**src/rtl/uart_tx_pkg.sv**
```systemverilog
// uart_tx_pkg
//   Shared definitions for the UART transmit scheduler:
//   - state_e        : transmitter FSM states (PARITY is only reachable when
//                      the design is built with UART_TX_PARITY_EN defined)
//   - frame constants: start/data bit counts and the data bit index width
//   - frame_bits()   : number of bit periods in one frame for a given stop
//                      bit count and parity setting
package uart_tx_pkg;

  typedef enum logic [2:0] {
    IDLE   = 3'd0,
    START  = 3'd1,
    DATA   = 3'd2,
    PARITY = 3'd3,
    STOP   = 3'd4
  } state_e;

  localparam int START_BITS = 1;
  localparam int DATA_BITS  = 8;
  localparam int BIT_IDX_W  = 3;

  function automatic int frame_bits(input int stop_bits, input bit parity_en);
    return START_BITS + DATA_BITS + (parity_en ? 1 : 0) + stop_bits;
  endfunction

endpackage

```
**src/rtl/uart_tx_fifo.sv**
```systemverilog
// uart_tx_fifo
//   Synchronous byte FIFO feeding the UART serializer. A push into a full
//   FIFO is accepted only when a pop happens on the same edge (the popped
//   slot is the one being overwritten). Pointers wrap modulo DEPTH, which
//   must be a power of two.
// Ports
//   clk      in   clock, all updates on posedge
//   rst      in   synchronous active-high reset (pointers and count only)
//   push_i   in   write request
//   pop_i    in   read request; ignored when empty
//   wdata_i  in   W-bit write data
//   rdata_o  out  head entry (valid while !empty_o)
//   count_o  out  entries stored, registered
//   full_o   out  count_o == DEPTH
//   empty_o  out  count_o == 0
module uart_tx_fifo #(
  parameter int DEPTH = 16,
  parameter int W     = 8
) (
  input  logic                     clk,
  input  logic                     rst,
  input  logic                     push_i,
  input  logic                     pop_i,
  input  logic [W-1:0]             wdata_i,
  output logic [W-1:0]             rdata_o,
  output logic [$clog2(DEPTH):0]   count_o,
  output logic                     full_o,
  output logic                     empty_o
);

  localparam int AW = $clog2(DEPTH);
  localparam logic [AW:0] FULL_CNT = (AW+1)'(DEPTH);

  logic [W-1:0]  mem_q [DEPTH];
  logic [AW-1:0] wr_ptr_q, wr_ptr_d;
  logic [AW-1:0] rd_ptr_q, rd_ptr_d;
  logic [AW:0]   count_q, count_d;
  logic          wr_en, rd_en;

  assign full_o  = (count_q == FULL_CNT);
  assign empty_o = (count_q == '0);
  assign count_o = count_q;
  assign rdata_o = mem_q[rd_ptr_q];

  assign wr_en = push_i & (~full_o | pop_i);
  assign rd_en = pop_i & ~empty_o;

  always_comb begin
    wr_ptr_d = wr_ptr_q;
    rd_ptr_d = rd_ptr_q;
    count_d  = count_q;
    if (wr_en) wr_ptr_d = wr_ptr_q + AW'(1);
    if (rd_en) rd_ptr_d = rd_ptr_q + AW'(1);
    case ({wr_en, rd_en})
      2'b10:   count_d = count_q + (AW+1)'(1);
      2'b01:   count_d = count_q - (AW+1)'(1);
      default: count_d = count_q;
    endcase
  end

  always_ff @(posedge clk) begin
    if (rst) begin
      wr_ptr_q <= '0;
      rd_ptr_q <= '0;
      count_q  <= '0;
    end else begin
      wr_ptr_q <= wr_ptr_d;
      rd_ptr_q <= rd_ptr_d;
      count_q  <= count_d;
    end
  end

  // Storage carries data only, so it is left out of reset.
  always_ff @(posedge clk) begin
    if (wr_en) mem_q[wr_ptr_q] <= wdata_i;
  end

endmodule

```
**src/rtl/uart_tx_sched.sv**
```systemverilog
// uart_tx_sched
//   Buffers the core's one-cycle UART byte strobes in a FIFO and serializes
//   them on a single tx line at CLK_DIV clocks per bit, LSB first, 8N1/8N2.
//   Bytes arriving while the FIFO is full (and nothing is popped that edge)
//   are dropped and flagged by a one-cycle overflow pulse.
//   Optional feature macro: UART_TX_PARITY_EN -- inserts an even parity bit
//   after the data bits (8E1/8E2). Undefined by default.
// Ports
//   clock       in   single clock, posedge
//   reset       in   synchronous active-high reset
//   uart_in     in   [8]=byte strobe, [7:0]=byte
//   tx          out  serial line, idle high, registered
//   busy        out  frame in progress or FIFO non-empty
//   fifo_count  out  entries stored, registered
//   fifo_full   out  fifo_count == FIFO_DEPTH
//   overflow    out  one-cycle pulse after a dropped strobe
module uart_tx_sched
  import uart_tx_pkg::*;
#(
  parameter int CLK_DIV    = 16,
  parameter int FIFO_DEPTH = 16,
  parameter int STOP_BITS  = 1
) (
  input  logic                          clock,
  input  logic                          reset,
  input  logic [8:0]                    uart_in,
  output logic                          tx,
  output logic                          busy,
  output logic [$clog2(FIFO_DEPTH):0]   fifo_count,
  output logic                          fifo_full,
  output logic                          overflow
);

  // One counter times both single-bit states and the (possibly longer) stop.
  localparam int BAUD_W = $clog2(STOP_BITS * CLK_DIV);
  localparam logic [BAUD_W-1:0]    BAUD_BIT  = BAUD_W'(CLK_DIV - 1);
  localparam logic [BAUD_W-1:0]    BAUD_STOP = BAUD_W'(STOP_BITS * CLK_DIV - 1);
  localparam logic [BIT_IDX_W-1:0] LAST_IDX  = BIT_IDX_W'(DATA_BITS - 1);

  state_e                 state_q;
  logic [BAUD_W-1:0]      baud_q;
  logic [BIT_IDX_W-1:0]   idx_q;
  logic [DATA_BITS-1:0]   shift_q;
  logic                   tx_q;
  logic                   ovf_q;
`ifdef UART_TX_PARITY_EN
  logic                   par_q;
`endif

  logic                   fifo_empty;
  logic [DATA_BITS-1:0]   fifo_rdata;
  logic                   strobe;
  logic                   pop_d;
  logic                   drop_d;

  assign strobe = uart_in[8];

  // Pop on an idle FSM, or on the last cycle of STOP so the next frame
  // starts with no idle gap.
  assign pop_d  = ~fifo_empty &
                  ((state_q == IDLE) | ((state_q == STOP) & (baud_q == '0)));
  assign drop_d = strobe & fifo_full & ~pop_d;

  uart_tx_fifo #(
    .DEPTH (FIFO_DEPTH),
    .W     (DATA_BITS)
  ) u_fifo (
    .clk     (clock),
    .rst     (reset),
    .push_i  (strobe),
    .pop_i   (pop_d),
    .wdata_i (uart_in[7:0]),
    .rdata_o (fifo_rdata),
    .count_o (fifo_count),
    .full_o  (fifo_full),
    .empty_o (fifo_empty)
  );

  always_ff @(posedge clock) begin
    if (reset) begin
      state_q <= IDLE;
      baud_q  <= '0;
      idx_q   <= '0;
      tx_q    <= 1'b1;
      ovf_q   <= 1'b0;
    end else begin
      ovf_q <= drop_d;
      case (state_q)
        IDLE: begin
          if (pop_d) begin
            shift_q <= fifo_rdata;
`ifdef UART_TX_PARITY_EN
            par_q   <= ^fifo_rdata;
`endif
            state_q <= START;
            baud_q  <= BAUD_BIT;
            tx_q    <= 1'b0;
          end
        end
        START: begin
          if (baud_q == '0) begin
            state_q <= DATA;
            baud_q  <= BAUD_BIT;
            idx_q   <= '0;
            tx_q    <= shift_q[0];
          end else begin
            baud_q <= baud_q - BAUD_W'(1);
          end
        end
        DATA: begin
          if (baud_q == '0) begin
            if (idx_q == LAST_IDX) begin
`ifdef UART_TX_PARITY_EN
              state_q <= PARITY;
              baud_q  <= BAUD_BIT;
              tx_q    <= par_q;
`else
              state_q <= STOP;
              baud_q  <= BAUD_STOP;
              tx_q    <= 1'b1;
`endif
            end else begin
              idx_q  <= idx_q + BIT_IDX_W'(1);
              baud_q <= BAUD_BIT;
              tx_q   <= shift_q[idx_q + BIT_IDX_W'(1)];
            end
          end else begin
            baud_q <= baud_q - BAUD_W'(1);
          end
        end
`ifdef UART_TX_PARITY_EN
        PARITY: begin
          if (baud_q == '0) begin
            state_q <= STOP;
            baud_q  <= BAUD_STOP;
            tx_q    <= 1'b1;
          end else begin
            baud_q <= baud_q - BAUD_W'(1);
          end
        end
`endif
        STOP: begin
          if (baud_q == '0) begin
            if (pop_d) begin
              shift_q <= fifo_rdata;
`ifdef UART_TX_PARITY_EN
              par_q   <= ^fifo_rdata;
`endif
              state_q <= START;
              baud_q  <= BAUD_BIT;
              tx_q    <= 1'b0;
            end else begin
              state_q <= IDLE;
              tx_q    <= 1'b1;
            end
          end else begin
            baud_q <= baud_q - BAUD_W'(1);
          end
        end
        default: begin
          state_q <= IDLE;
          tx_q    <= 1'b1;
        end
      endcase
    end
  end

  assign tx       = tx_q;
  assign overflow = ovf_q;
  assign busy     = (state_q != IDLE) | (fifo_count != '0);

endmodule
```
**config.mk**
```make
export PLATFORM = ihp-sg13g2
export DESIGN_NAME = uart_tx_sched
export DESIGN_NICKNAME = d
export VERILOG_FILES = /design/src/rtl/uart_tx_pkg.sv /design/src/rtl/uart_tx_fifo.sv /design/src/rtl/uart_tx_sched.sv
export SDC_FILE = /design/constraint.sdc
export NUM_CORES = 1
export LEC_CHECK = 0
export BUFFER_PORTS_ARGS = -buffer_cell sg13g2_buf_2
export CORE_MARGIN = 25
export CORE_UTILIZATION = 65
export CTS_CLUSTER_DIAMETER = 60
export CTS_CLUSTER_SIZE = 8
export DETAILED_ROUTE_END_ITERATION = 10
export GPL_TIMING_DRIVEN = 0
export PLACE_DENSITY_LB_ADDON = 0.3
export SLEW_MARGIN = 20
export SYNTH_ARGS = -nofsm -noshare
export SYNTH_HDL_FRONTEND = slang
export SYNTH_SLANG_ARGS = --single-unit
export TNS_END_PERCENT = 1
```
**constraint.sdc**
```tcl
create_clock -name clock -period 2.27 [get_ports clock]
set_input_delay 0 -clock clock [delete_from_list [all_inputs] [get_ports clock]]
set_output_delay 0 -clock clock [all_outputs]
set_load 0.05 [all_outputs]
```
**ihp-sg13g2_excerpts/config.mk**
```make
# Some lines of ihp-sg13g2/config.mk
# A value set with ?= is a default, which the design's own settings replace.
export DONT_USE_CELLS += \
sg13g2_lgcp_1 \
sg13g2_sighold \
sg13g2_slgcp_1 \
sg13g2_dfrbp_2
export IO_PLACER_V ?= Metal2
export IO_PLACER_H ?= Metal3
export MIN_ROUTING_LAYER    ?= Metal2
export MAX_ROUTING_LAYER    ?= Metal5
```
**ihp-sg13g2_excerpts/tech.lef**
```lef
# Some lines of ihp-sg13g2/lef/sg13g2_tech.lef
LAYER Metal2
  TYPE ROUTING ;
  DIRECTION VERTICAL ;
  PITCH 0.48 ;
  WIDTH 0.20 ;
END Metal2
LAYER Metal3
  TYPE ROUTING ;
  DIRECTION HORIZONTAL ;
  PITCH 0.42 ;
  WIDTH 0.20 ;
END Metal3
LAYER Metal4
  TYPE ROUTING ;
  DIRECTION VERTICAL ;
  PITCH 0.48 ;
  WIDTH 0.20 ;
END Metal4
LAYER Metal5
  TYPE ROUTING ;
  DIRECTION HORIZONTAL ;
  PITCH 0.42 ;
  WIDTH 0.20 ;
END Metal5
# Some lines of ihp-sg13g2/lef/sg13g2_stdcell.lef
SITE CoreSite
  CLASS CORE ;
  SIZE 0.48 BY 3.78 ;
END CoreSite
```
**ihp-sg13g2_excerpts/setRC.tcl**
```tcl
# Some lines of ihp-sg13g2/setRC.tcl
# Resistance in kohm and capacitance in pF, per um of wire. Final timing uses extracted values instead.
set_layer_rc -layer Metal2 -resistance 2.53519E-03 -capacitance 1.69121E-04
set_layer_rc -layer Metal3 -resistance 1.54329E-03 -capacitance 1.82832E-04
set_layer_rc -layer Metal4 -resistance 6.31424E-04 -capacitance 1.66454E-04
set_layer_rc -layer Metal5 -resistance 6.84051E-04 -capacitance 8.57431E-05
set_wire_rc -signal -resistance 2.07259E-03 -capacitance 1.73072E-04
set_wire_rc -clock -resistance 2.48603E-03 -capacitance 1.44812E-04
```
**ihp-sg13g2_excerpts/cells.lib**
```liberty
/* Parts of the Liberty data used for synthesis and timing (excerpt, values as in the source).
   Cells: for some kinds of gate, the type with the most total area after synthesis (run 1). It also
   covers part of the worst setup path after layout (run 1). Some of that path's arcs have their
   delay table, with only the index points near the path's slews and loads. Of an arc's conditions,
   only those that set its delay on the path are kept. Other cells, attributes and tables are
   omitted. */
/* ihp-sg13g2/lib/sg13g2_stdcell_typ_1p20V_25C.lib */
library (sg13g2_stdcell_typ_1p20V_25C) {
  delay_model : table_lookup;
  capacitive_load_unit (1,pf);
  leakage_power_unit : "1pW";
  time_unit : "1ns";
  voltage_unit : "1V";
  nom_temperature : 25;
  nom_voltage : 1.2;
  operating_conditions (sg13g2_stdcell_typ_1p20V_25C) {
    process : 1;
    temperature : 25;
    voltage : 1.2;
  }
  lu_table_template (TIMING_DELAY_7x7ds1) {
    variable_1 : input_net_transition;
    variable_2 : total_output_net_capacitance;
  }
  cell (sg13g2_a221oi_1) {
    area : 14.5152;
    pin (Y) {
      direction : "output";
      function : "!((A1*A2)+(B1*B2)+C1)";
      timing () {
        related_pin : "B1";
        timing_sense : negative_unate;
        timing_type : combinational;
        when : "(A1 * !A2 * B2 * !C1)";
        cell_rise (TIMING_DELAY_7x7ds1) {
          index_1 ("0.0966, 0.174, 0.3294");
          index_2 ("0.001, 0.0234");
          values ( \
            "0.122105, 0.32595", \
            "0.141586, 0.351917", \
            "0.169938, 0.40228" \
          );
        }
      }
    }
    pin (A1) {
      direction : "input";
      capacitance : 0.00296655;
    }
    pin (A2) {
      direction : "input";
      capacitance : 0.00300247;
    }
    pin (B1) {
      direction : "input";
      capacitance : 0.00292453;
    }
    pin (B2) {
      direction : "input";
      capacitance : 0.00302059;
    }
    pin (C1) {
      direction : "input";
      capacitance : 0.0028559;
    }
  }
  cell (sg13g2_buf_1) {
    area : 7.2576;
    cell_leakage_power : 110.317;
    pin (X) {
      direction : "output";
      function : "A";
    }
    pin (A) {
      direction : "input";
      capacitance : 0.00226339;
    }
  }
  cell (sg13g2_buf_2) {
    area : 9.072;
    pin (X) {
      direction : "output";
      function : "A";
      timing () {
        related_pin : "A";
        timing_sense : positive_unate;
        timing_type : combinational;
        cell_rise (TIMING_DELAY_7x7ds1) {
          index_1 ("0.174, 0.3294");
          index_2 ("0.001, 0.0468");
          values ( \
            "0.117733, 0.190429", \
            "0.152792, 0.229717" \
          );
        }
      }
    }
    pin (A) {
      direction : "input";
      capacitance : 0.00261926;
    }
  }
  cell (sg13g2_dfrbpq_1) {
    area : 48.9888;
    cell_leakage_power : 510.516;
    pin (Q) {
      direction : "output";
      function : "IQ";
    }
    pin (CLK) {
      direction : "input";
      capacitance : 0.00276968;
    }
    pin (D) {
      direction : "input";
      capacitance : 0.00141962;
    }
    pin (RESET_B) {
      direction : "input";
      capacitance : 0.00508666;
    }
    ff (IQ,IQN) {
      clear : "RESET_B'";
      clocked_on : "CLK";
      next_state : "D";
    }
  }
  cell (sg13g2_mux2_1) {
    area : 18.144;
    cell_leakage_power : 246.339;
    pin (X) {
      direction : "output";
      function : "(!S*A0)+(S*A1)";
    }
    pin (A0) {
      direction : "input";
      capacitance : 0.00278055;
    }
    pin (A1) {
      direction : "input";
      capacitance : 0.00288461;
    }
    pin (S) {
      direction : "input";
      capacitance : 0.00505031;
    }
  }
  cell (sg13g2_nand4_1) {
    area : 10.8864;
    pin (Y) {
      direction : "output";
      function : "!(A*B*C*D)";
      timing () {
        related_pin : "D";
        timing_sense : negative_unate;
        timing_type : combinational;
        cell_fall (TIMING_DELAY_7x7ds1) {
          index_1 ("0.0966, 0.174, 0.3294");
          index_2 ("0.001, 0.0234");
          values ( \
            "0.108794, 0.289985", \
            "0.1265, 0.313436", \
            "0.15249, 0.354015" \
          );
        }
      }
    }
    pin (A) {
      direction : "input";
      capacitance : 0.00287103;
    }
    pin (B) {
      direction : "input";
      capacitance : 0.00301034;
    }
    pin (C) {
      direction : "input";
      capacitance : 0.00302907;
    }
    pin (D) {
      direction : "input";
      capacitance : 0.00299934;
    }
  }
  cell (sg13g2_nor2_1) {
    area : 7.2576;
    cell_leakage_power : 82.9235;
    pin (Y) {
      direction : "output";
      function : "!(A+B)";
      timing () {
        related_pin : "B";
        timing_sense : negative_unate;
        timing_type : combinational;
        cell_rise (TIMING_DELAY_7x7ds1) {
          index_1 ("0.0186, 0.0966");
          index_2 ("0.001, 0.0234");
          values ( \
            "0.0354437, 0.167884", \
            "0.0583183, 0.203188" \
          );
        }
      }
    }
    pin (A) {
      direction : "input";
      capacitance : 0.00304068;
    }
    pin (B) {
      direction : "input";
      capacitance : 0.00291906;
    }
  }
  cell (sg13g2_o21ai_1) {
    area : 9.072;
    cell_leakage_power : 126.64;
    pin (Y) {
      direction : "output";
      function : "!((A1+A2)*B1)";
    }
    pin (A1) {
      direction : "input";
      capacitance : 0.00337155;
    }
    pin (A2) {
      direction : "input";
      capacitance : 0.0033406;
    }
    pin (B1) {
      direction : "input";
      capacitance : 0.00320963;
    }
  }
  cell (sg13g2_or4_1) {
    area : 14.5152;
    pin (X) {
      direction : "output";
      function : "(A+B+C+D)";
      timing () {
        related_pin : "B";
        timing_sense : positive_unate;
        timing_type : combinational;
        cell_fall (TIMING_DELAY_7x7ds1) {
          index_1 ("0.0186, 0.0966, 0.174");
          index_2 ("0.001, 0.0234");
          values ( \
            "0.181325, 0.268258", \
            "0.207851, 0.294941", \
            "0.227657, 0.315357" \
          );
        }
      }
    }
    pin (A) {
      direction : "input";
      capacitance : 0.00258785;
    }
    pin (B) {
      direction : "input";
      capacitance : 0.00249715;
    }
    pin (C) {
      direction : "input";
      capacitance : 0.00246439;
    }
    pin (D) {
      direction : "input";
      capacitance : 0.00238229;
    }
  }
  cell (sg13g2_xor2_1) {
    area : 14.5152;
    pin (X) {
      direction : "output";
      function : "(A^B)";
      timing () {
        related_pin : "B";
        timing_sense : positive_unate;
        timing_type : combinational;
        when : "!A";
        cell_fall (TIMING_DELAY_7x7ds1) {
          index_1 ("0.0966, 0.174");
          index_2 ("0.001, 0.0234, 0.039");
          values ( \
            "0.112178, 0.174534, 0.210026", \
            "0.133433, 0.197358, 0.233275" \
          );
        }
      }
    }
    pin (A) {
      direction : "input";
      capacitance : 0.00574527;
    }
    pin (B) {
      direction : "input";
      capacitance : 0.00513561;
    }
  }
}
```
Word-level counts from Yosys, hierarchy flattened:

Memory sizes are Yosys's and may differ from the RTL's. A register that Yosys moved wholly into a read port is not among the register bits.
Cells that the tools add are included.

* memories: 1
* register bits: 33
* logic and storage cells: 89
* output and inout bits: 9
* input bits: 11
* RAM bits: 128

* $lt $le $gt $ge: 1
* bitwise operators: 13
* reduce and logical (&&, ||, !) cells: 14
* $add $sub $neg: 6
* muxes and demuxes: 32
* equal/unequal tests: 13

Memories
* u_fifo.mem_q: depth 16, width 8, read ports 1, clocked after memory_dff 1, wr ports 1, line uart_tx_fifo.sv:34 `logic [W-1:0] mem_q [DEPTH];`

Operators with widths (count)
* 3-bit 2-to-1 mux: 8
* 4-bit 2-to-1 mux: 5
* 8-bit 2-to-1 mux: 2
* 8-bit one-hot mux with 2 select lines: 1
* 3-bit one-hot mux with 4 select lines: 1
* 4-bit one-hot mux with 3 select lines: 1
* 1-bit 2-to-1 mux: 10
* 2-bit inequality test (second input constant): 5
* 5-bit one-hot mux with 2 select lines: 1
* 4-bit by 1-bit adder with 4-bit output (second input constant): 2
* 4-bit AND reduction: 2
* 1-bit bitwise AND: 6
* 3-bit == test (second input constant): 2
* 3-bit one-hot mux with 2 select lines: 1
* 2-bit nonzero test: 3
* 3-bit nonzero test: 2
* 5-bit by 1-bit adder with 5-bit output (second input constant): 1
* 5-bit == test (second input constant): 1
* 5-bit logical NOT: 1
* 5-bit AND reduction: 1
* 5-bit nonzero test: 1
* 5-bit by 1-bit subtractor with 5-bit output (second input constant): 1
* 4-bit logical NOT: 1
* 3-bit by 4-bit less-than comparator with 1-bit output (second input constant): 1
* 14 further kinds: 19

Logic depth before layout (Yosys ltp):

Gate-level depths: netlist (run 1).

* depth after elaboration: 8
* depth in mapped cells: 9
* depth with buffers taken out: 5

By module:

A second synthesis (run 1) with hierarchy kept.

* cells, all modules: 611
* area, all modules: 14914.1 um^2

By module, submodules not included
* uart_tx_fifo: seq. area each 7103.4 um^2, area each 12635.4 um^2, instances 1, cells an instance 465
* uart_tx_sched: seq. area each 979.8 um^2, area each 2278.7 um^2, instances 1, cells an instance 146

Least setup slack after synthesis (run 1):

Ideal clock, no wire load.

* path type: reg2reg
* start: register u_fifo.count_q[1], in the netlist u_fifo.count_o[1]
* end: register tx_q, in the netlist tx
* slack: 0.587 ns
* data required time: 2.151 ns
* arrival time: 1.564 ns
* clock period less this slack: 1.683 ns
* path buffers: 1
* cell stages (with the launch flop): 7
* setup time: 0.119 ns
* cell sequence: dfrbpq_1 buf_8 nor4_2 and2_1 nand3b_1 a21o_1 a21o_1

* word-level cells in the longest chain between the ends: 6
* elaborated cells between the ends (all ways): 8
* those cells by class: 1 x eq/ne; 3 x mux; 2 x bitwise; 2 x reduce/logical

Ends and longest elaborated chain
* start, declared: line uart_tx_fifo.sv:37 `logic [AW:0] count_q, count_d;`
* start signal, assigned: line uart_tx_fifo.sv:69 `count_q <= count_d;`
* 5-bit logical NOT *: line uart_tx_fifo.sv:41 `assign empty_o = (count_q == '0);`
* 1-bit inverter *: line uart_tx_sched.sv:60 `assign pop_d = ~fifo_empty &`
* 1-bit bitwise AND *: line uart_tx_sched.sv:60
* 1-bit 2-to-1 mux: line uart_tx_sched.sv:144 `if (pop_d) begin`
* 1-bit 2-to-1 mux: line uart_tx_sched.sv:143 `if (baud_q == '0) begin`
* 1-bit one-hot mux with 4 select lines: line uart_tx_sched.sv:88 `case (state_q)`
* end signal, assigned: line uart_tx_sched.sv:105 `tx_q <= shift_q[0];`
* end signal, assigned: line uart_tx_sched.sv:125 `tx_q <= shift_q[idx_q + BIT_IDX_W'(1)];`
* end, declared: line uart_tx_sched.sv:44 `logic tx_q;`

Every way passes the cells marked *; elsewhere a longest branch is shown, timed or not. The select of a mux whose other input is x is not followed.
A chain may end at the register's enable or synchronous reset.

Worst setup path in the final report (run 1):

* start: register baud_q[0]
* end: register u_fifo.rd_ptr_q[3]

* word-level cells in the longest chain between the ends: 5

Ends and longest elaborated chain
* start, declared: line uart_tx_sched.sv:41 `logic [BAUD_W-1:0] baud_q;`
* start signal, assigned: line uart_tx_sched.sv:107 `baud_q <= baud_q - BAUD_W'(1);`
* start signal, assigned: line uart_tx_sched.sv:128 `baud_q <= baud_q - BAUD_W'(1);`
* start signal, assigned: line uart_tx_sched.sv:157 `baud_q <= baud_q - BAUD_W'(1);`
* 4-bit logical NOT: line uart_tx_sched.sv:61 `((state_q == IDLE) | ((state_q == STOP) & (baud_q == '0)));`
* 1-bit bitwise AND: line uart_tx_sched.sv:61
* 1-bit OR: line uart_tx_sched.sv:61
* 1-bit bitwise AND: line uart_tx_sched.sv:60
* 1-bit bitwise AND: line uart_tx_fifo.sv:46 `assign rd_en = pop_i & ~empty_o;`
* end signal, assigned: line uart_tx_fifo.sv:68 `rd_ptr_q <= rd_ptr_d;`
* end, declared: line uart_tx_fifo.sv:36 `logic [AW-1:0] rd_ptr_q, rd_ptr_d;`

Every way passes these cells.

The excerpt's cells in the synthesized netlist (run 1):

Cells by type
* dfrbpq_1: count 165, area 8083.2 um^2
* mux2_1: count 140, area 2540.2 um^2
* buf_1: count 45, area 326.6 um^2
* nor2_1: count 40, area 290.3 um^2
* o21ai_1: count 22, area 199.6 um^2
* a221oi_1: count 5, area 72.6 um^2
* buf_2: count 8, area 72.6 um^2
* xor2_1: count 5, area 72.6 um^2
* or4_1: count 2, area 29.0 um^2
* nand4_1: count 2, area 21.8 um^2
* other types (23): count 163, area 2775.8 um^2
* total: count 597, area 14484.1 um^2

Worst setup path after layout (run 1), arc by arc:

Loads are pin plus wire capacitance. Wire resistance can move a delay away from a plain table lookup.

* path type: reg2reg
* launch clock arrival: 0.3652 ns

Arc by arc
* dfrbpq_1: timing arc CLK->Q, edges rise->fall, wire delay to the input 0.0000 ns, input transition 0.0247 ns, fanout 1, load 0.0032 pF, arc delay 0.1626 ns
* buf_2: timing arc A->X, edges fall->fall, wire delay to the input 0.0000 ns, input transition 0.0204 ns, fanout 3, load 0.0139 pF, arc delay 0.0792 ns
* buf_1: timing arc A->X, edges fall->fall, wire delay to the input 0.0001 ns, input transition 0.0334 ns, fanout 8, load 0.0365 pF, arc delay 0.1433 ns
* or4_1: timing arc B->X, edges fall->fall, wire delay to the input 0.0007 ns, input transition 0.1182 ns, fanout 2, load 0.0115 pF, arc delay 0.2543 ns
* buf_1: timing arc A->X, edges fall->fall, wire delay to the input 0.0001 ns, input transition 0.0683 ns, fanout 3, load 0.0110 pF, arc delay 0.0985 ns
* buf_1: timing arc A->X, edges fall->fall, wire delay to the input 0.0001 ns, input transition 0.0435 ns, fanout 8, load 0.0364 pF, arc delay 0.1477 ns
* a221oi_1: timing arc B1->Y, edges fall->rise, wire delay to the input 0.0003 ns, input transition 0.1179 ns, fanout 2, load 0.0094 pF, arc delay 0.2044 ns
* buf_2: timing arc A->X, edges rise->rise, wire delay to the input 0.0000 ns, input transition 0.1872 ns, fanout 3, load 0.0176 pF, arc delay 0.1472 ns
* buf_1: timing arc A->X, edges rise->rise, wire delay to the input 0.0000 ns, input transition 0.0514 ns, fanout 8, load 0.0459 pF, arc delay 0.1917 ns
* nand4_1: timing arc D->Y, edges rise->fall, wire delay to the input 0.0012 ns, input transition 0.1916 ns, fanout 1, load 0.0076 pF, arc delay 0.1848 ns
* xor2_1: timing arc B->X, edges fall->fall, wire delay to the input 0.0001 ns, input transition 0.1234 ns, fanout 1, load 0.0042 pF, arc delay 0.1286 ns
* nor2_1: timing arc B->Y, edges fall->rise, wire delay to the input 0.0000 ns, input transition 0.0622 ns, fanout 2, load 0.0073 pF, arc delay 0.0874 ns

* arrival time: 2.1976 ns
* data required time: 2.4989 ns
* slack: 0.3014 ns

==> results of run 1 <==
layer usage:
layer   up-vias  share of wire  track usage
Metal1     2692              -            -
Metal2     2529           0.56        0.253
Metal3      172           0.40        0.136
Metal4        0          0.034      0.00124
Metal5        -              0            0
worst paths after layout:
path,slack (ns),start,endpoint,cells past startpoint
max,0.30,baud_q[0],u_fifo.rd_ptr_q[3],11
min reg2reg,0.32,u_fifo.mem_q[3][6],u_fifo.mem_q[3][6],1
max reg2reg,0.30,baud_q[0],u_fifo.rd_ptr_q[3],11
min,0.29,uart_in[6],u_fifo.mem_q[8][6],3
power by group through the flow:
stage / clock (mW) / combinational [mW] / sequential [mW]
after floorplan: 0 / 1.12 / 4.67
after global placement: 0 / 1.44 / 4.65
after detailed placement: 0 / 1.53 / 4.67
after CTS: 3.05 / 1.56 / 4.64
after global routing: 3.19 / 1.71 / 4.68
final: 3.05 / 1.58 / 4.65
sequential cells by signal, indices dropped and copies added (netlist names), named ones only:
name             cells
u_fifo.mem_q       128
shift_q              8
u_fifo.count_o       5
baud_q               4
u_fifo.rd_ptr_q      4
u_fifo.wr_ptr_q      4
idx_q                3
state_q              3
overflow             1
tx                   1
metrics by stage:
step / total power [mW] / std cells / hold WS [ns] / utilization / cell area, um^2
finish: 9.28 / 862 / 0.288 / 0.805 / 17700
global route: 9.58 / 862 / 0.285 / 0.805 / 17700
CTS: 9.26 / 862 / 0.262 / 0.805 / 17700
detailed placement: 6.21 / 797 / 0.242 / 0.727 / 16000
global placement: 6.10 / 771 / 0.277 / 0.719 / 15800
floorplan: 5.80 / 761 / 0.230 / - / 15700
placed cells by master, fill, tap and decap left out, types with 2 or more instances in the layout:
cell type	netlist	layout
mux4_1	40	40
xnor2_1	5	5
nor4_1	3	3
buf_16	0	16
mux2_1	140	140
buf_8	1	34
and2_1	8	8
buf_2	8	18
a21o_1	8	8
dfrbpq_1	165	165
inv_1	9	14
nor3_1	12	12
a21oi_1	13	13
nand3b_1	3	3
a221oi_1	5	5
dlygate4sd3_1	0	11
or3_1	2	2
tiehi	1	165
nand3_1	7	7
nor2_1	40	40
o21ai_1	22	22
a22oi_1	7	7
xor2_1	5	5
or2_1	4	4
nand2b_1	8	8
nor2b_1	6	6
buf_4	11	11
nand2_1	11	11
buf_1	45	71
nand4_1	2	2
or4_1	2	2
cells by family (layout without fill, tap and decap cells):
group                  count (synthesis)  count (layout)  synth area share
AO/OA/AOI/OAI                         56              56            0.0402
XOR/XNOR                              10              10            0.0100
buffers and inverters                 74             175            0.0436
flip-flops                           165             165             0.558
multiplexers                         180             180             0.281
other                                  1             165          0.000501
AND/OR/NAND/NOR                      111             111            0.0670
critical path, cell delays in order (launching register included):
cell      delay [ns]
dfrbpq_1        0.16
buf_2           0.08
buf_1           0.14
or4_1           0.25
buf_1           0.10
buf_1           0.15
a221oi_1        0.20
buf_2           0.15
buf_1           0.19
nand4_1         0.18
xor2_1          0.13
nor2_1          0.09
area by class of cell:
cell class / instances / area (um^2) / share of cell area
Clock inverter: 5 / 27.2 / 0.00154
Clock buffer: 49 / 1500 / 0.0851
Inverter: 9 / 49.0 / 0.00277
Timing Repair Buffer: 47 / 459 / 0.0260
Buffer: 65 / 582 / 0.0330
Multi-Input combinational cell: 357 / 5760 / 0.326
Sequential cell: 165 / 8080 / 0.458
Tie cell: 165 / 1200 / 0.0678
==> results.cfg, run 1 <==
[status]
outcome = finished, violations left
violations = fanout limit

[drt]
drc = 0
drt-metal2-wl_mm = 15.3
wl_metal4_um = 922
wl_per_cell_um = 31.5
drt-initial-drc-count = 468
finalWirelength_mm = 27.1
ant_nets = 0
wl_metal3_mm = 10.9
first_pass_iters = 4
via_per_inst = 6.26
dr_total_vias = 5393

[clocking]
cts.root.buffer_cell = buf_8
htreeDepth = 5
path_clk_slew_ns = 0.02
cts_hold_buf = 11
cts_tree = done
cts_made_buffers = 49
post-cts-setup-buffer-count = 0
clock_sinks = 165
cts_buffer_depth = 3
insertion_delay_ns = 0.37
cts-resized-gates = 0

[timing]
tightest_slew_ns = 0.518
max-slew-margin-rel = 0.794
setup_viol = 0
drv_fanout = 1
hold_viol = 0
rsz0062_at_grt = no
finalCritPeriodShare = 0.867
fin_crit_ns = 1.97
max_freq_ghz = 0.508
fin_ws_ns = 0.301
slew_violations = 0
finalSetupTns_ns = 0
finClkSkew_ns = 0.00853

[synth]
seq_area_frac_synth = 0.558
synth_cell_types = 33
yosysMostFrequentCell = dfrbpq_1
syn-cell-area_um2 = 14500
yosysWarnings = 1
synthCells = 597
yosysTopAreaCell = dfrbpq_1
ys_top_cells_by_area = dfrbpq_1 (56%), mux2_1 (18%), mux4_1 (11%)
synth_flop_cell = dfrbpq_1
ys_seq_elements = 165
avgSynthCellArea_um2 = 24.3
synth_common_cells = dfrbpq_1 (165), mux2_1 (140), buf_1 (45)
synth_top_cell_area_share = 0.558

[setup_path]
critPathLaunchType = flop
critPathCaptureType = flop
arrival_ns = 2.20
worstSetupPathType = flop to flop
cp.required_ns = 2.50
crit_path_max_fanout = 8

[die]
initial_core_util = 0.660
tap_cells = 0
rows = 39
die-area_um2 = 39700
fp.dieW_um = 199
fp.coreArea_um2 = 21900
dieHeight_um = 199
ioPinCount = 20

[place]
port_buffers = 10
place_ws_ns = 0.359
place.gp.congestion = 0.481
hpwl_mm = 19.1

[pwr]
switchingPower_mw = 1.94
p_per_area_nw_per_um2 = 525
leakage_nw = 406
pwr-share-clk = 0.329
combPwrFrac = 0.170
peakVddDrop_v = 0.00472
power_frac_seq = 0.501
p_sw_frac = 0.209
p_int_mw = 7.34

[global_routing]
antenna_found_initial = 0
grt_start_max_net_pins = 17
grt_pass1_wl_mm = 41.9
overflow = 0
grt_util_all_layers = 0.0942
grt_pass1_vias = 5621

[hold_path]
hp-class = input pin to flop

[final_layout]
syn2layout_area_growth_pct = 22.0
final_nets = 870
fillCellCount = 752
antennaDiodeCount = 0
drive_above_1_share = 0.0951

[run]
drv_cap = 0
(Power assumes the default switching activity.)
==> run 2, diff against run 1 <==
- SYNTH_HIERARCHICAL: default -> 1
==> run 2 against run 1 <==
Against the previous run: highest routed layer is now Metal5; largest power group unchanged; count of clock-buffer cells in the layout did not move; the run still ends with fanout limit unresolved; final cell count rose by 2.1%; non-clock buffer count rose by 2; cell area rose by 2.6%.
==> results.cfg, run 2 <==
[timing]
fin_ws_ns = 0.148
finalCritPeriodShare = 0.935
slew_violations = 0
hold_viol = 0
drv_fanout = 1
rsz0062_at_grt = no
tightest_slew_ns = 0.501
finClkSkew_ns = 0.00752
fin_crit_ns = 2.12
max_freq_ghz = 0.471
setup_viol = 0
max-slew-margin-rel = 0.800
worst_hold_slack_ns = 0.145

[drt]
wl_per_cell_um = 30.7
wl_metal4_mm = 1.23
drt-initial-drc-count = 364
dr_total_vias = 5560
drt-metal2-wl_mm = 14.9
via_per_inst = 6.32
ant_nets = 0
first_pass_iters = 5
drc = 0
wl_metal3_mm = 10.9
finalWirelength_mm = 27.1

[global_routing]
grt_util_all_layers = 0.0920
overflow = 0
grt_pass1_vias = 5776
grt_start_max_net_pins = 17
grt_pass1_wl_mm = 41.8
antenna_found_initial = 0

[clocking]
htreeDepth = 5
cts_buffer_depth = 3
path_clk_slew_ns = 0.03
cts_tree = done
insertion_delay_ns = 0.37
clock_sinks = 165
cts_made_buffers = 49
cts.root.buffer_cell = buf_8

[die]
tap_cells = 0
initial_core_util = 0.671
ioPinCount = 20
dieHeight_um = 201
fp.dieW_um = 201
rows = 39
die-area_um2 = 40600
fp.coreArea_um2 = 22200

[setup_path]
crit_path_max_fanout = 8
max_stage_delay_ns = 0.23
slowest_stage = dfrbpq_1
critPathCaptureType = flop
crit_chain = buf_16 > buf_2 > nor4_2 > nand2_1 > inv_2 > nor3_2 > and2_1 > buf_2 > nor2b_1 > and2_1 > buf_8 > nor4_2 > buf_2 > nand3_1 > buf_8 > mux2_1
cp_common_cell = buf_2
worstSetupPathType = flop to flop
cp.required_ns = 2.51
cp_num_buf_inv = 7
critPathLaunchType = flop
crit_family = simple AND/OR/NAND/NOR gates
arrival_ns = 2.36

[final_layout]
drive_above_1_share = 0.133
fillCellCount = 739
syn2layout_area_growth_pct = 21.6
layout_common_cells = dfrbpq_1 (165), tiehi (165), mux2_1 (131)
top_register = u_fifo/mem_q
utilization = 0.816
seqCellArea_um2 = 8080
antennaDiodeCount = 0
multi_input_area_um2 = 5920
largest_reg_flops = 128
final_nets = 888

[synth]
yosysTopAreaCell = dfrbpq_1
synthCells = 611
synth_comb_area_leader = multiplexers
yosysMostFrequentCell = dfrbpq_1
muxShareOfSynthArea = 0.271
synth_common_cells = dfrbpq_1 (165), mux2_1 (131), mux4_1 (40)
syn-cell-area_um2 = 14900
ys_top_cells_by_area = dfrbpq_1 (54%), mux2_1 (16%), mux4_1 (10%)
seq_area_frac_synth = 0.542
synth-xor-area-share = 0.0117
synth_compound_area_frac = 0.0287
avgSynthCellArea_um2 = 24.4
yosys.area_share.simple = 0.0853
synth_cell_types = 40
synth_top_cell_area_share = 0.542
yosysWarnings = 4
ys_seq_elements = 165
synth_flop_cell = dfrbpq_1

[status]
outcome = finished, violations left
violations = fanout limit

[place]
place.gp.congestion = 0.463
place_ws_ns = -0.207
hpwl_mm = 19.0
port_buffers = 11

[pwr]
p_total_mw = 9.67
leakage_nw = 406
p_per_area_nw_per_um2 = 534
peakVddDrop_v = 0.00625

[run]
drv_cap = 0

[hold_path]
hp-class = input pin to flop
==> run 2: changes by cell type in the layout (fill, tap and decap cells not counted), moves of 3 or more <==
cell,delta
a21o_1,-6
a21oi_1,+5
buf_1,-13
buf_8,+15
inv_1,+3
mux2_1,-9
mux2_2,+7
nand2_1,+16
nand2b_1,-3
nand3_1,+5
nor2_1,-10
nor4_1,+7
nor4_2,+3
o21ai_1,-12
==> run 2: layout make-up <==
cell class / count / area share
multi-input combinational: 369 / 0.327
buffer: 62 / 0.0458
inverter: 13 / 0.00400
clock inverter: 5 / 0.00150
tie: 165 / 0.0660
timing repair buffer: 52 / 0.0272
sequential: 165 / 0.446
clock buffer: 49 / 0.0830
==> run 2: routing by layer <==
metal	share of wire	global-route usage
Metal2	0.55	0.246
Metal3	0.40	0.132
Metal4	0.045	0.00354
Metal5	0.00030	0
==> run 2: cell families (layout without fill, tap and decap cells) <==
logic type / after synthesis / count (layout)
AOI/OAI and AO/OA: 42 / 42
xor gates and xnor gates: 12 / 12
muxes: 178 / 178
and+or+nand+nor: 137 / 137
other: 2 / 165
DFF: 165 / 165
buffers and inverters: 75 / 181
==> run 2: final timing paths <==
kind | from | end | slack [ns] | depth (start not counted)
hold / removal | reset | u_fifo/count_o[4] | 0.15 | 3
setup / recovery | u_fifo/count_o[0] | u_fifo/mem_q[12][2] | 0.15 | 16
hold reg to reg | u_fifo/mem_q[14][3] | u_fifo/mem_q[14][3] | 0.32 | 1
setup reg to reg | u_fifo/count_o[0] | u_fifo/mem_q[12][2] | 0.15 | 16
==> run 2: worst register-to-register path, delay by kind of cell, from the launching register on <==
kind	cells	stage delay, ns
buffers and inverters	7	0.77
flip-flops	1	0.23
AND/OR/NAND/NOR	8	0.86
multiplexers	1	0.14
==> run 2: power breakdown <==
group          total, mW  internal, mW  switching (mW)
Sequential          4.73          4.54           0.189
Combinational       1.89         0.949           0.944
Clock               3.05          2.09           0.957
==> run 2: repair_timing <==
item                       CTS  global route
pin swaps                    1             3
setup endpoints to repair  102           102
hold endpoints to repair    51             0
hold buffers                10             0
gates resized for setup      1             3
setup buffers                1             3
==> run 2: stage by stage <==
stage / TNS, ns / area (um^2) / std cells
finish: 0 / 18100 / 880
global route: 0 / 18100 / 880
CTS: 0 / 18100 / 877
detailed placement: -3.38 / 16400 / 812
global placement: 0 / 16200 / 785
floorplan: 0 / 16100 / 774
